[src/rtl/bcd_disp_pkg.sv]
// Shared definitions for the BCD history display.
//   digit_t  : one stored BCD digit (4 bits)
//   BLANK    : code held in history slots that show nothing
//   MAX_BCD  : largest legal BCD value
//   SEG_*    : active-low {g,f,e,d,c,b,a} glyphs for 0..9 and the dark glyph
package bcd_disp_pkg;

  typedef logic [3:0] digit_t;

  localparam digit_t BLANK   = 4'hF;
  localparam digit_t MAX_BCD = 4'd9;

  localparam logic [6:0] SEG_OFF = 7'h7F;
  localparam logic [6:0] SEG_0   = 7'h40;
  localparam logic [6:0] SEG_1   = 7'h79;
  localparam logic [6:0] SEG_2   = 7'h24;
  localparam logic [6:0] SEG_3   = 7'h30;
  localparam logic [6:0] SEG_4   = 7'h19;
  localparam logic [6:0] SEG_5   = 7'h12;
  localparam logic [6:0] SEG_6   = 7'h02;
  localparam logic [6:0] SEG_7   = 7'h78;
  localparam logic [6:0] SEG_8   = 7'h00;
  localparam logic [6:0] SEG_9   = 7'h10;

endpackage

[src/rtl/bcd_history_display_if.sv]
// Bus between the counter stage and the display block.
//   sample_en : strobe, capture bcd_in this cycle
//   bcd_in    : BCD digit from the counter stage
//   clr_err   : clears the sticky error flag
//   seg       : active-low segments {g,f,e,d,c,b,a}
//   an        : one-hot active-low digit enables
//   dir_up    : 1 = last change was upward
//   err       : sticky non-BCD flag
// master drives the sample side, slave is the display block.
interface bcd_history_display_if #(
  parameter int N_DIGITS = 4
);
  import bcd_disp_pkg::*;

  logic                sample_en;
  digit_t              bcd_in;
  logic                clr_err;
  logic [6:0]          seg;
  logic [N_DIGITS-1:0] an;
  logic                dir_up;
  logic                err;

  modport master (
    output sample_en, bcd_in, clr_err,
    input  seg, an, dir_up, err
  );

  modport slave (
    input  sample_en, bcd_in, clr_err,
    output seg, an, dir_up, err
  );

endinterface

[src/rtl/bcd_to_7seg.sv]
// Combinational BCD to seven-segment decoder, active-low outputs.
//   digit : 4-bit code; 0..9 decode to glyphs, everything else is dark
//   seg   : {g,f,e,d,c,b,a}, 0 = segment lit
module bcd_to_7seg
  import bcd_disp_pkg::*;
(
  input  digit_t     digit,
  output logic [6:0] seg
);

  always_comb begin
    seg = SEG_OFF;
    case (digit)
      4'd0:    seg = SEG_0;
      4'd1:    seg = SEG_1;
      4'd2:    seg = SEG_2;
      4'd3:    seg = SEG_3;
      4'd4:    seg = SEG_4;
      4'd5:    seg = SEG_5;
      4'd6:    seg = SEG_6;
      4'd7:    seg = SEG_7;
      4'd8:    seg = SEG_8;
      4'd9:    seg = SEG_9;
      default: seg = SEG_OFF;
    endcase
  end

endmodule

[src/rtl/bcd_history_display.sv]
// Keeps the last N_DIGITS sampled BCD values (newest on digit 0), tracks the
// counting direction, flags non-BCD samples and time-multiplexes the stored
// digits onto a common-anode seven-segment display.
//   clk   : rising-edge clock
//   reset : asynchronous, active-low
//   bus   : slave side of bcd_history_display_if (sample inputs, display
//           and status outputs)
// Parameters: N_DIGITS (2..8) digits shown, REFRESH_DIV (>=2) cycles per digit.
module bcd_history_display
  import bcd_disp_pkg::*;
#(
  parameter int N_DIGITS    = 4,
  parameter int REFRESH_DIV = 50000
) (
  input  logic                   clk,
  input  logic                   reset,
  bcd_history_display_if.slave   bus
);

  localparam int CW = $clog2(REFRESH_DIV);
  localparam int SW = $clog2(N_DIGITS);
  localparam logic [CW-1:0]       CNT_LAST = CW'(REFRESH_DIV - 1);
  localparam logic [SW-1:0]       IDX_LAST = SW'(N_DIGITS - 1);
  localparam logic [N_DIGITS-1:0] AN_ONE   = N_DIGITS'(1);

  digit_t        hist [N_DIGITS];
  logic [CW-1:0] refresh_cnt;
  logic [SW-1:0] scan_idx;
  logic          wrap;
  logic          bcd_valid;
  digit_t        scan_digit;
  logic [6:0]    seg_next;

  assign bcd_valid = (bus.bcd_in <= MAX_BCD);
  assign wrap      = (refresh_cnt == CNT_LAST);

  // Loop-based mux keeps the index safe when N_DIGITS is not a power of two.
  always_comb begin
    scan_digit = BLANK;
    for (int i = 0; i < N_DIGITS; i++) begin
      if (scan_idx == SW'(i)) scan_digit = hist[i];
    end
  end

  bcd_to_7seg u_dec (
    .digit (scan_digit),
    .seg   (seg_next)
  );

  always_ff @(posedge clk or negedge reset) begin
    if (!reset) begin
      for (int i = 0; i < N_DIGITS; i++) hist[i] <= BLANK;
    end else if (bus.sample_en) begin
      for (int i = N_DIGITS - 1; i > 0; i--) hist[i] <= hist[i-1];
      hist[0] <= bcd_valid ? bus.bcd_in : BLANK;
    end
  end

  // Direction only compares two real digits; a blank newest slot gives no
  // reference. Error set has priority over clear.
  always_ff @(posedge clk or negedge reset) begin
    if (!reset) begin
      bus.dir_up <= 1'b1;
      bus.err    <= 1'b0;
    end else begin
      if (bus.sample_en && bcd_valid && (hist[0] != BLANK)) begin
        if (bus.bcd_in > hist[0])      bus.dir_up <= 1'b1;
        else if (bus.bcd_in < hist[0]) bus.dir_up <= 1'b0;
      end
      if (bus.sample_en && !bcd_valid) bus.err <= 1'b1;
      else if (bus.clr_err)            bus.err <= 1'b0;
    end
  end

  always_ff @(posedge clk or negedge reset) begin
    if (!reset) begin
      refresh_cnt <= '0;
      scan_idx    <= '0;
    end else if (wrap) begin
      refresh_cnt <= '0;
      scan_idx    <= (scan_idx == IDX_LAST) ? '0 : scan_idx + SW'(1);
    end else begin
      refresh_cnt <= refresh_cnt + CW'(1);
    end
  end

  // seg and an come from the same scan_idx so they always switch together.
  always_ff @(posedge clk or negedge reset) begin
    if (!reset) begin
      bus.seg <= SEG_OFF;
      bus.an  <= ~AN_ONE;
    end else begin
      bus.seg <= seg_next;
      bus.an  <= ~(AN_ONE << scan_idx);
    end
  end

endmodule

[src/flat_wrapper.sv]
// flat-port wrapper written by rule: the top's interface ports become plain ports
module bcd_history_display_flat import bcd_disp_pkg::*;
#(
  parameter int N_DIGITS    = 4,
  parameter int REFRESH_DIV = 50000
)
  (clk, reset, bus_sample_en, bus_bcd_in, bus_clr_err, bus_seg, bus_an, bus_dir_up, bus_err);
  bcd_history_display_if #(.N_DIGITS(N_DIGITS)) bus_i ();
  input  logic clk;
  input  logic reset;
  input wire logic [$bits(bus_i.sample_en)-1:0] bus_sample_en;
  input wire logic [$bits(bus_i.bcd_in)-1:0] bus_bcd_in;
  input wire logic [$bits(bus_i.clr_err)-1:0] bus_clr_err;
  output wire logic [$bits(bus_i.seg)-1:0] bus_seg;
  output wire logic [$bits(bus_i.an)-1:0] bus_an;
  output wire logic [$bits(bus_i.dir_up)-1:0] bus_dir_up;
  output wire logic [$bits(bus_i.err)-1:0] bus_err;
  assign bus_i.sample_en = bus_sample_en;
  assign bus_i.bcd_in = bus_bcd_in;
  assign bus_i.clr_err = bus_clr_err;
  assign bus_seg = bus_i.seg;
  assign bus_an = bus_i.an;
  assign bus_dir_up = bus_i.dir_up;
  assign bus_err = bus_i.err;
  bcd_history_display #(.N_DIGITS(N_DIGITS), .REFRESH_DIV(REFRESH_DIV)) u_core (.clk(clk), .reset(reset), .bus(bus_i));
endmodule
[config.mk]
export PLATFORM = asap7
export DESIGN_NAME = bcd_history_display_flat
export DESIGN_NICKNAME = d
export VERILOG_FILES = /design/src/rtl/bcd_disp_pkg.sv /design/src/rtl/bcd_history_display_if.sv /design/src/rtl/bcd_to_7seg.sv /design/src/rtl/bcd_history_display.sv /design/src/flat_wrapper.sv
export SDC_FILE = /design/constraint.sdc
export NUM_CORES = 1
export LEC_CHECK = 0
export BUFFER_PORTS_ARGS = -buffer_cell BUFx2_ASAP7_75t_R
export CORE_MARGIN = 1
export CORE_UTILIZATION = 30
export CORNER = WC
export CTS_CLUSTER_DIAMETER = 5
export CTS_CLUSTER_SIZE = 12
export DETAILED_ROUTE_END_ITERATION = 8
export PLACE_DENSITY = 0.52
export SYNTH_ARGS = -nofsm -noshare
export SYNTH_HDL_FRONTEND = slang
export SYNTH_HIERARCHICAL = 1
export SYNTH_MINIMUM_KEEP_SIZE = 0
export SYNTH_SLANG_ARGS = --single-unit
[constraint.sdc]
# times in ps, capacitances in fF
create_clock -name clk -period 1180 [get_ports clk]
set_input_delay 236 -clock clk [delete_from_list [all_inputs] [get_ports clk]]
set_output_delay 236 -clock clk [all_outputs]
set_load 2 [all_outputs]
# After elaboration in Yosys (flattened, before gate mapping)
# Memory sizes are Yosys's and may differ from the RTL's. A register that Yosys moved wholly into a read port is not among the register bits.
# Index checks and enable logic that the tools add are counted.
[totals]
word_cells = 42
mem_bits_ro = 112
n_memories = 1
ff_bits = 40
inputBits = 8
output_inout_bits = 13
[classes]
n_reduce_logical = 9
eq_ne = 5
order_cmp = 3
bitwise_logic = 1
add_sub_neg = 2
muxes = 11
shifts = 1
[mem_list]
columns = ["name", "depth", "word_bits", "read_ports", "rd_clocked_by_memory_dff", "wr", "line_no", "rtl"]
rows = [
  ["(no name shown)", 16, 7, 1, 1, 0, "bcd_to_7seg.sv:13", "case (digit)"],
]
[op_table]
columns = ["operator", "n"]
rows = [
  ["two-way mux 4 bit", 5],
  ["adder 16 x 1 -> 16 bit (second input constant)", 1],
  ["equality test 16 bit (second input constant)", 1],
  ["two-way mux 16 bit", 1],
  ["equality test 2 bit (second input constant)", 2],
  ["> comparator 4 bit", 1],
  ["<= comparator 4 bit (second input constant)", 1],
  ["< comparator 4 bit", 1],
  ["two-way mux 1 bit", 4],
  ["!= test 4 bit (second input constant)", 1],
  ["inverter 4 bit", 1],
  ["nonzero test 2 bit", 2],
  ["<< shifter 1 x 2 -> 4 bit (first input constant)", 1],
  ["logical AND 1 bit", 3],
  ["adder 2 x 1 -> 2 bit (second input constant)", 1],
  ["equality test 2 x 1 -> 1 bit (second input constant)", 1],
  ["zero test 1 bit", 2],
  ["zero test 2 bit", 1],
  ["two-way mux 2 bit", 1],
  ["AND reduction 2 bit", 1],
]

# Longest topological paths before layout
# Gate-level depths: netlist of run 1.
[logic_depth]
depth_word = 5
ltp_mapped = 8
ltp_nobuf = 6

# Hierarchy
# Netlist of run 1, hierarchy kept.
[by_module_without_submodules]
columns = ["mod", "n_inst", "area_per_inst_um2", "cells_each", "seq_area_each_um2"]
rows = [
  ["bcd_history_display", 1, 33.403, 219, 17.817],
  ["bcd_to_7seg", 1, 2.420, 27, 0.000],
]

# Worst setup path before layout of run 1
# Ideal clock, no wire load.
[synth_timing]
kind = "input to register"
start = "input port bus_bcd_in[1]"
end = "register u_core/bus.dir_up (netlist name)"
path_stages = 5
arrival_time_ps = 439.3
slack_ps = 707.5
required_time_ps = 1146.7
setup_time_ps = 33.3
cell_sequence = "XNOR2x2 OR4x1 NAND3x1 AO32x1 BUFx2"
[synth_between]
elab_chain_len = 4
elab_cells_between_ends = 8
classes_between = "order compare (3); mux (1); reduce/logical (4)"
[synth_rtl]
columns = ["element", "line_no", "rtl"]
rows = [
  ["from (decl)", "flat_wrapper.sv:12", "input wire logic [$bits(bus_i.bcd_in)-1:0] bus_bcd_in;"],
  ["<= comparator 4 bit", "bcd_history_display.sv:34", "assign bcd_valid = (bus.bcd_in <= MAX_BCD);"],
  ["logical AND 1 bit (2 in a row)", "bcd_history_display.sv:66", "if (bus.sample_en && bcd_valid && (hist[0] != BLANK)) begin"],
  ["AND reduction 2 bit (no line)", "--", ""],
]
# Several ways; a longest one is shown, not always the timed one.
# A chain may end at the register's enable or synchronous reset.

# Worst setup path in the final report of run 1
[layout_timing]
start = "register u_core.scan_idx[1]"
end = "register u_core/bus.seg[3] (netlist name)"
[layout_between]
elab_chain_len = 5
elab_cells_between_ends = 8
classes_between = "eq/ne (3); mux (4); reduce/logical (1)"
[layout_rtl]
columns = ["element", "line_no", "rtl"]
rows = [
  ["from (decl)", "bcd_history_display.sv:28", "logic [SW-1:0] scan_idx;"],
  ["from (signal assigned)", "bcd_history_display.sv:81", "scan_idx <= (scan_idx == IDX_LAST) ? '0 : scan_idx + SW'(1);"],
  ["zero test 2 bit", "bcd_history_display.sv:41", "if (scan_idx == SW'(i)) scan_digit = hist[i];"],
  ["two-way mux 4 bit (3 in a row)", "bcd_history_display.sv:41", ""],
  ["two-way mux 4 bit (*)", "bcd_history_display.sv:41", ""],
  ["named net u_core.scan_digit[3]", "bcd_history_display.sv:31", "digit_t scan_digit;"],
]
# Mark *: on every way through the listed nets, which the timed path passes. The rest lies on a longest branch.

==> results.json, run 1 <==
{
  "diodes": 0,
  "peakVddDrop_mv": 0.6963,
  "yosysSeqAreaShare_pct": 49.74,
  "crit_arrival_ps": 572,
  "drive_gt1_share_pct": 28.10,
  "syn-cell-area_um2": 35.82,
  "rows": 40,
  "final_nets": 313,
  "maxCapViolCount": 0,
  "synth.most_common_cell": "DFFASRHQNx1",
  "fp.dieH_um": 12.93,
  "drt_wl_total_um": 527,
  "hold_class": "reg2reg",
  "status": "finished, final reports clean",
  "rsz0062_at_grt": "no",
  "path_max_fanout": 20,
  "synthAdderAreaFrac_pct": 0,
  "synth_comb_area_leader": "simple AND/OR/NAND/NOR gates",
  "cts_hold_buf": 0,
  "cts_tree": "done",
  "ys.flop_type": "DFFASRHQNx1",
  "leakagePower_nw": 370.5,
  "worstSkewPairLatency_ps": 83,
  "drt.antenna.violating_nets": 0,
  "cts.sinks": 47,
  "finalCriticalPeriod_ps": 513.9,
  "drt_pass1_iterations": 2,
  "cp_cell_sequence": "NAND2x1 -> OA211x2 -> AO21x1 -> INVx1 -> AND4x2 -> OR3x2",
  "worstSetupPathType": "reg2reg",
  "p_total_w": 0.00007020,
  "overflow": 0,
  "max_stage_delay_ps": 196,
  "core-area_um2": 117.2,
  "syn_inst": 246,
  "wire_per_inst_um": 1.365,
  "clockRootBuffer": "BUFx4",
  "grtUsageTotal_pct": 4.093,
  "cts_setup_buffers": 0,
  "fp.dieW_um": 12.93,
  "dp_hpwl_um": 385,
  "async_flop_share_pct": 100.0,
  "avgSynthCellArea_um2": 0.1456,
  "numCtsBuffers": 5,
  "ys_types": 28,
  "slew_viol_final": 0,
  "drc": 0,
  "io_buffer_count": 20,
  "crit_path_start_kind": "flop",
  "synth_compound_area_share_pct": 17.01,
  "clk_path_buf_depth": 2,
  "dieArea_um2": 167.1,
  "vias": 2113,
  "post_cts_resize_count": 0,
  "slew_headroom_pct": 21.30,
  "required_ps": 1238,
  "grt_pass1_vias": 1892,
  "first_iter_violations": 61,
  "hold_violations": 0,
  "worstMarginPinSlew_ps": 251.8,
  "setup_viol": 0,
  "synth_area_leaders": "DFFASRHQNx1 50%, NAND2x1 7.3%, OA21x2 5.7%",
  "ys_warn_count": 34,
  "synth-seq-cells": 47,
  "grt_max_degree": 29,
  "clkTransAtPathRegs_ps": 40,
  "synth_simple_gate_area_share_pct": 18.60,
  "start_util_pct": 30.56,
  "via_per_inst": 5.474,
  "fmax_mhz": 1946,
  "area_growth_pct": 15.79,
  "power.density_nw_per_um2": 1692,
  "routabilityCongestion": 0.5007,
  "yosysTopAreaCell": "DFFASRHQNx1",
  "finalSetupTns_ps": 0,
  "synth_common_cells": "47 x DFFASRHQNx1, 41 x INVx1, 30 x NAND2x1",
  "synth_xor_area_share_pct": 6.268,
  "grt_pass1_wl_um": 892,
  "critPathSlowestCell": "DFFASRHQNx1",
  "htreeDepth": 2,
  "io_pins": 21,
  "synth_top_area_share_pct": 49.74,
  "critPathCaptureType": "flop",
  "skew_ps": 5.984,
  "post-route-period-util_pct": 43.55
}
per-stage QoR:
step / area [um^2] / util, % / instances / hold WS (ps) / worst slack [ps]
2_1_floorplan: 37.84 / - / 292 / 78.81 / 707.5
3_3_place_gp: 40.55 / 34.59 / 378 / 84.62 / 664.4
3_5_place_dp: 40.55 / 34.59 / 378 / 81.57 / 663.4
4_1_cts: 41.48 / 35.39 / 386 / 83.58 / 665.6
5_1_grt: 41.48 / 35.39 / 386 / 86.68 / 648.7
6_report: 41.48 / 35.39 / 386 / 82.79 / 666.1
registers in the layout, summed over array words and instances (netlist names):
| signal | cells |
|---|---|
| u_core/bus.an | 4 |
| u_core/bus.seg | 7 |
| u_core/refresh_cnt | 16 |
| u_core/bus.dir_up | 1 |
| u_core/bus.err | 1 |
| u_core/scan_idx | 2 |
| u_core/hist | 16 |
final timing paths:
path,startpoint,endpoint,slack [ps],cells past startpoint
max in group asynchronous,reset,u_core/hist[4],804,2
worst max register to register,u_core/scan_idx[1],u_core/bus.seg[3],666,6
worst max-delay path,u_core/scan_idx[1],u_core/bus.seg[3],666,6
worst min-delay path,u_core/bus.err,u_core/bus.err,83,1
worst min register to register,u_core/bus.err,u_core/bus.err,83,1
min in group asynchronous,reset,u_core/refresh_cnt[6],164,1
placed cells by master, fill, tap and decap left out, types with 4 or more instances in the layout:
master	count
BUFx2	21
AND2x2	4
OR4x1	6
BUFx4	5
XOR2x2	6
INVx1	41
AND3x1	7
OAI21x1	6
OR2x2	9
AO21x1	15
XNOR2x2	8
DFFASRHQNx1	47
NAND2x1	30
OA21x2	20
OA211x2	7
TIEHIx1	47
OR3x1	7
area by class of cell:
| class | count | area [um^2] |
|---|---|---|
| Sequential cell | 47 | 17.82 |
| Inverter | 41 | 1.793 |
| Tap cell | 80 | 2.333 |
| Multi-Input combinational cell | 142 | 15.00 |
| Tie cell | 47 | 2.056 |
| Clock buffer | 8 | 0.9331 |
| Timing Repair Buffer | 21 | 1.545 |
| Fill cell | 585 | 75.74 |
power breakdown:
group | switching (W) | internal [W]
logic | 0.00000727 | 0.00000698
clock network | 0.0000113 | 0.0000111
registers | 0.00000194 | 0.0000313
kinds of logic (layout without fill, tap and decap cells):
logic type                count (synthesis)  count (layout)
AOI/OAI and AO/OA                        56              56
xor gates and xnor gates                 14              14
buffers and inverters                    56              70
DFF                                      47              47
other                                     1              47
and+or+nand+nor                          72              72
critical path, delay by kind of cell (launching register included):
family,cells,cell delay (ps)
simple gates,3,117
compound gates,2,118
buf+inv,1,56
flops,1,196
layer usage:
metal	track usage [%]	routed length (um)	vias to the layer above
M6	0	0	0
M3	7.327	238	59
M5	1.391	12	0
M1	-	-	865
M4	1.467	32	9
M2	10.08	243	1180
M7	0	0	-
(Power assumes the default switching activity.)
==> run 2, diff against run 1 <==
--- a/config.mk
+++ b/config.mk
@@ -12,7 +12,7 @@
 export CTS_CLUSTER_DIAMETER = 5
 export CTS_CLUSTER_SIZE = 12
 export DETAILED_ROUTE_END_ITERATION = 8
-export PLACE_DENSITY = 0.52
+export PLACE_DENSITY = 0.53
 export SYNTH_ARGS = -nofsm -noshare
 export SYNTH_HDL_FRONTEND = slang
 export SYNTH_HIERARCHICAL = 1
==> constraint.sdc (replaced) <==
# times in ps, capacitances in fF
create_clock -name clk -period 440 [get_ports clk]
set_input_delay 88 -clock clk [delete_from_list [all_inputs] [get_ports clk]]
set_output_delay 88 -clock clk [all_outputs]
set_load 2 [all_outputs]
==> run 2 against run 1 <==
Against the previous run: register-to-register slack lost 650 ps; setup slack lost 650 ps; cell area grew 2.5%; sequential power grew to 2.6 times the previous value; first-iteration DRC count shrank 41%; largest cell class unchanged; global-route usage grew 0.27 points; combinational power grew to 2.8 times the previous value; clock-buffer cell count shrank 1; via count grew 4.7%; power grew to 2.7 times the previous value.
==> results.json, run 2 (synthesis results as in run 1) <==
{
  "leakagePower_nw": 391.1,
  "peakVddDrop_mv": 2.199,
  "htreeDepth": 2,
  "clk_path_buf_depth": 2,
  "fp.dieH_um": 12.93,
  "skew_ps": 5.034,
  "dieArea_um2": 167.1,
  "largestRegisters": "u_core/hist x16, u_core/refresh_cnt x16, u_core/bus.seg x7",
  "routabilityCongestion": 0.4934,
  "start_util_pct": 30.56,
  "numCtsBuffers": 5,
  "final_cell_mix": "47 x DFFASRHQNx1, 47 x TIEHIx1, 41 x INVx1",
  "rows": 40,
  "path_max_fanout": 16,
  "status": "finished, final reports clean",
  "required_ps": 494,
  "fillers": 621,
  "wire_per_inst_um": 1.378,
  "post_cts_resize_count": 0,
  "crit_path_start_kind": "flop",
  "crit_arrival_ps": 475,
  "worstSkewPairLatency_ps": 81,
  "power.density_nw_per_um2": 4425,
  "drt.antenna.violating_nets": 0,
  "area_growth_pct": 18.68,
  "clkTransAtPathRegs_ps": 38,
  "final_nets": 327,
  "clockRootBuffer": "BUFx4",
  "via_per_inst": 5.546,
  "diodes": 0,
  "first_iter_violations": 36,
  "worstMarginPinSlew_ps": 210.8,
  "fin_util_pct": 36.27,
  "fmax_mhz": 2379,
  "setup_viol": 0,
  "io_pins": 21,
  "post-route-period-util_pct": 95.55,
  "drt_pass1_iterations": 3,
  "slew_headroom_pct": 34.14,
  "dp.cells": 392,
  "drc": 0,
  "drt_wl_total_um": 550,
  "finalSetupTns_ps": 0,
  "fin_cells": 399,
  "finalCriticalPeriod_ps": 420.4,
  "cts_hold_buf": 0,
  "critPathCaptureType": "flop",
  "core-area_um2": 117.2,
  "grt_max_degree": 37,
  "cts_setup_buffers": 0,
  "dp_hpwl_um": 414.9,
  "grt_pass1_wl_um": 959,
  "slew_viol_final": 0,
  "fp.dieW_um": 12.93,
  "grtUsageTotal_pct": 4.363,
  "hold_class": "in2reg",
  "cts.sinks": 47,
  "worstSetupPathType": "reg2reg",
  "io_buffer_count": 20,
  "hold_violations": 0,
  "vias": 2213,
  "cts_tree": "done",
  "drive_gt1_share_pct": 31.03,
  "maxCapViolCount": 0,
  "overflow": 0,
  "grt_pass1_vias": 2114,
  "rsz0062_at_grt": "no"
}
==> run 2: cell types whose count changed in the layout (fill, tap and decap cells not counted), sizes merged <==
cell / change
BUF: +13
==> run 2: final cells by class <==
type / instances / area, um^2 / area share, %
clock buffers: 7 / 0.8894 / 2.092
inverters: 41 / 1.793 / 4.218
multi-input cells: 142 / 15.00 / 35.29
flip-flops and latches: 47 / 17.82 / 41.91
well taps: 80 / 2.333 / 5.487
tie cells: 47 / 2.056 / 4.835
repair buffers: 35 / 2.624 / 6.173
==> run 2: routing by layer <==
metal  wire, um  track usage, %  vias up
M3          264           8.542       50
M2          242           10.24     1263
M4           32           1.419        8
M5           10           1.193        0
M7            0               0        -
M6            0               0        0
M1            -               -      892
==> run 2: worst max-delay path, stage by stage, from the launching register on <==
cell and delay, ps:
DFFASRHQNx1 93, BUFx5 54, NAND2x1 17, OA211x2 54
AO21x1 45, INVx1 42, AND4x2 60, OR3x2 25
==> run 2: metrics by stage <==
stage / instance area (um^2) / setup slack (ps) / power, W / hold slack, ps
floorplan: 37.84 / 15.64 / 0.0001223 / 45.16
global placement: 41.63 / 35.87 / 0.0001316 / 84.32
detailed placement: 41.63 / 28.17 / 0.0001320 / 82.04
CTS: 42.52 / 19.48 / 0.0001908 / 6.537
global route: 42.52 / 7.525 / 0.0001960 / 3.550
finish: 42.52 / 19.60 / 0.0001881 / 8.899
==> run 2: worst paths after layout <==
kind / start / slack [ps] / cells after the start / to
max: u_core/scan_idx[1] / 20 / 7 / u_core/bus.seg[3]
min: bus_clr_err / 9 / 2 / u_core/bus.err
max reg2reg: u_core/scan_idx[1] / 20 / 7 / u_core/bus.seg[3]
min reg2reg: u_core/bus.err / 86 / 1 / u_core/bus.err
max in group asynchronous: reset / 264 / 2 / u_core/refresh_cnt[0]
min in group asynchronous: reset / 31 / 1 / u_core/bus.an[0]
==> run 2: power breakdown <==
group          internal [W]  total (W)  switching, W
Combinational     0.0000199  0.0000413     0.0000212
Clock             0.0000295  0.0000588     0.0000293
Sequential        0.0000839  0.0000880    0.00000400
Total              0.000133   0.000188     0.0000545
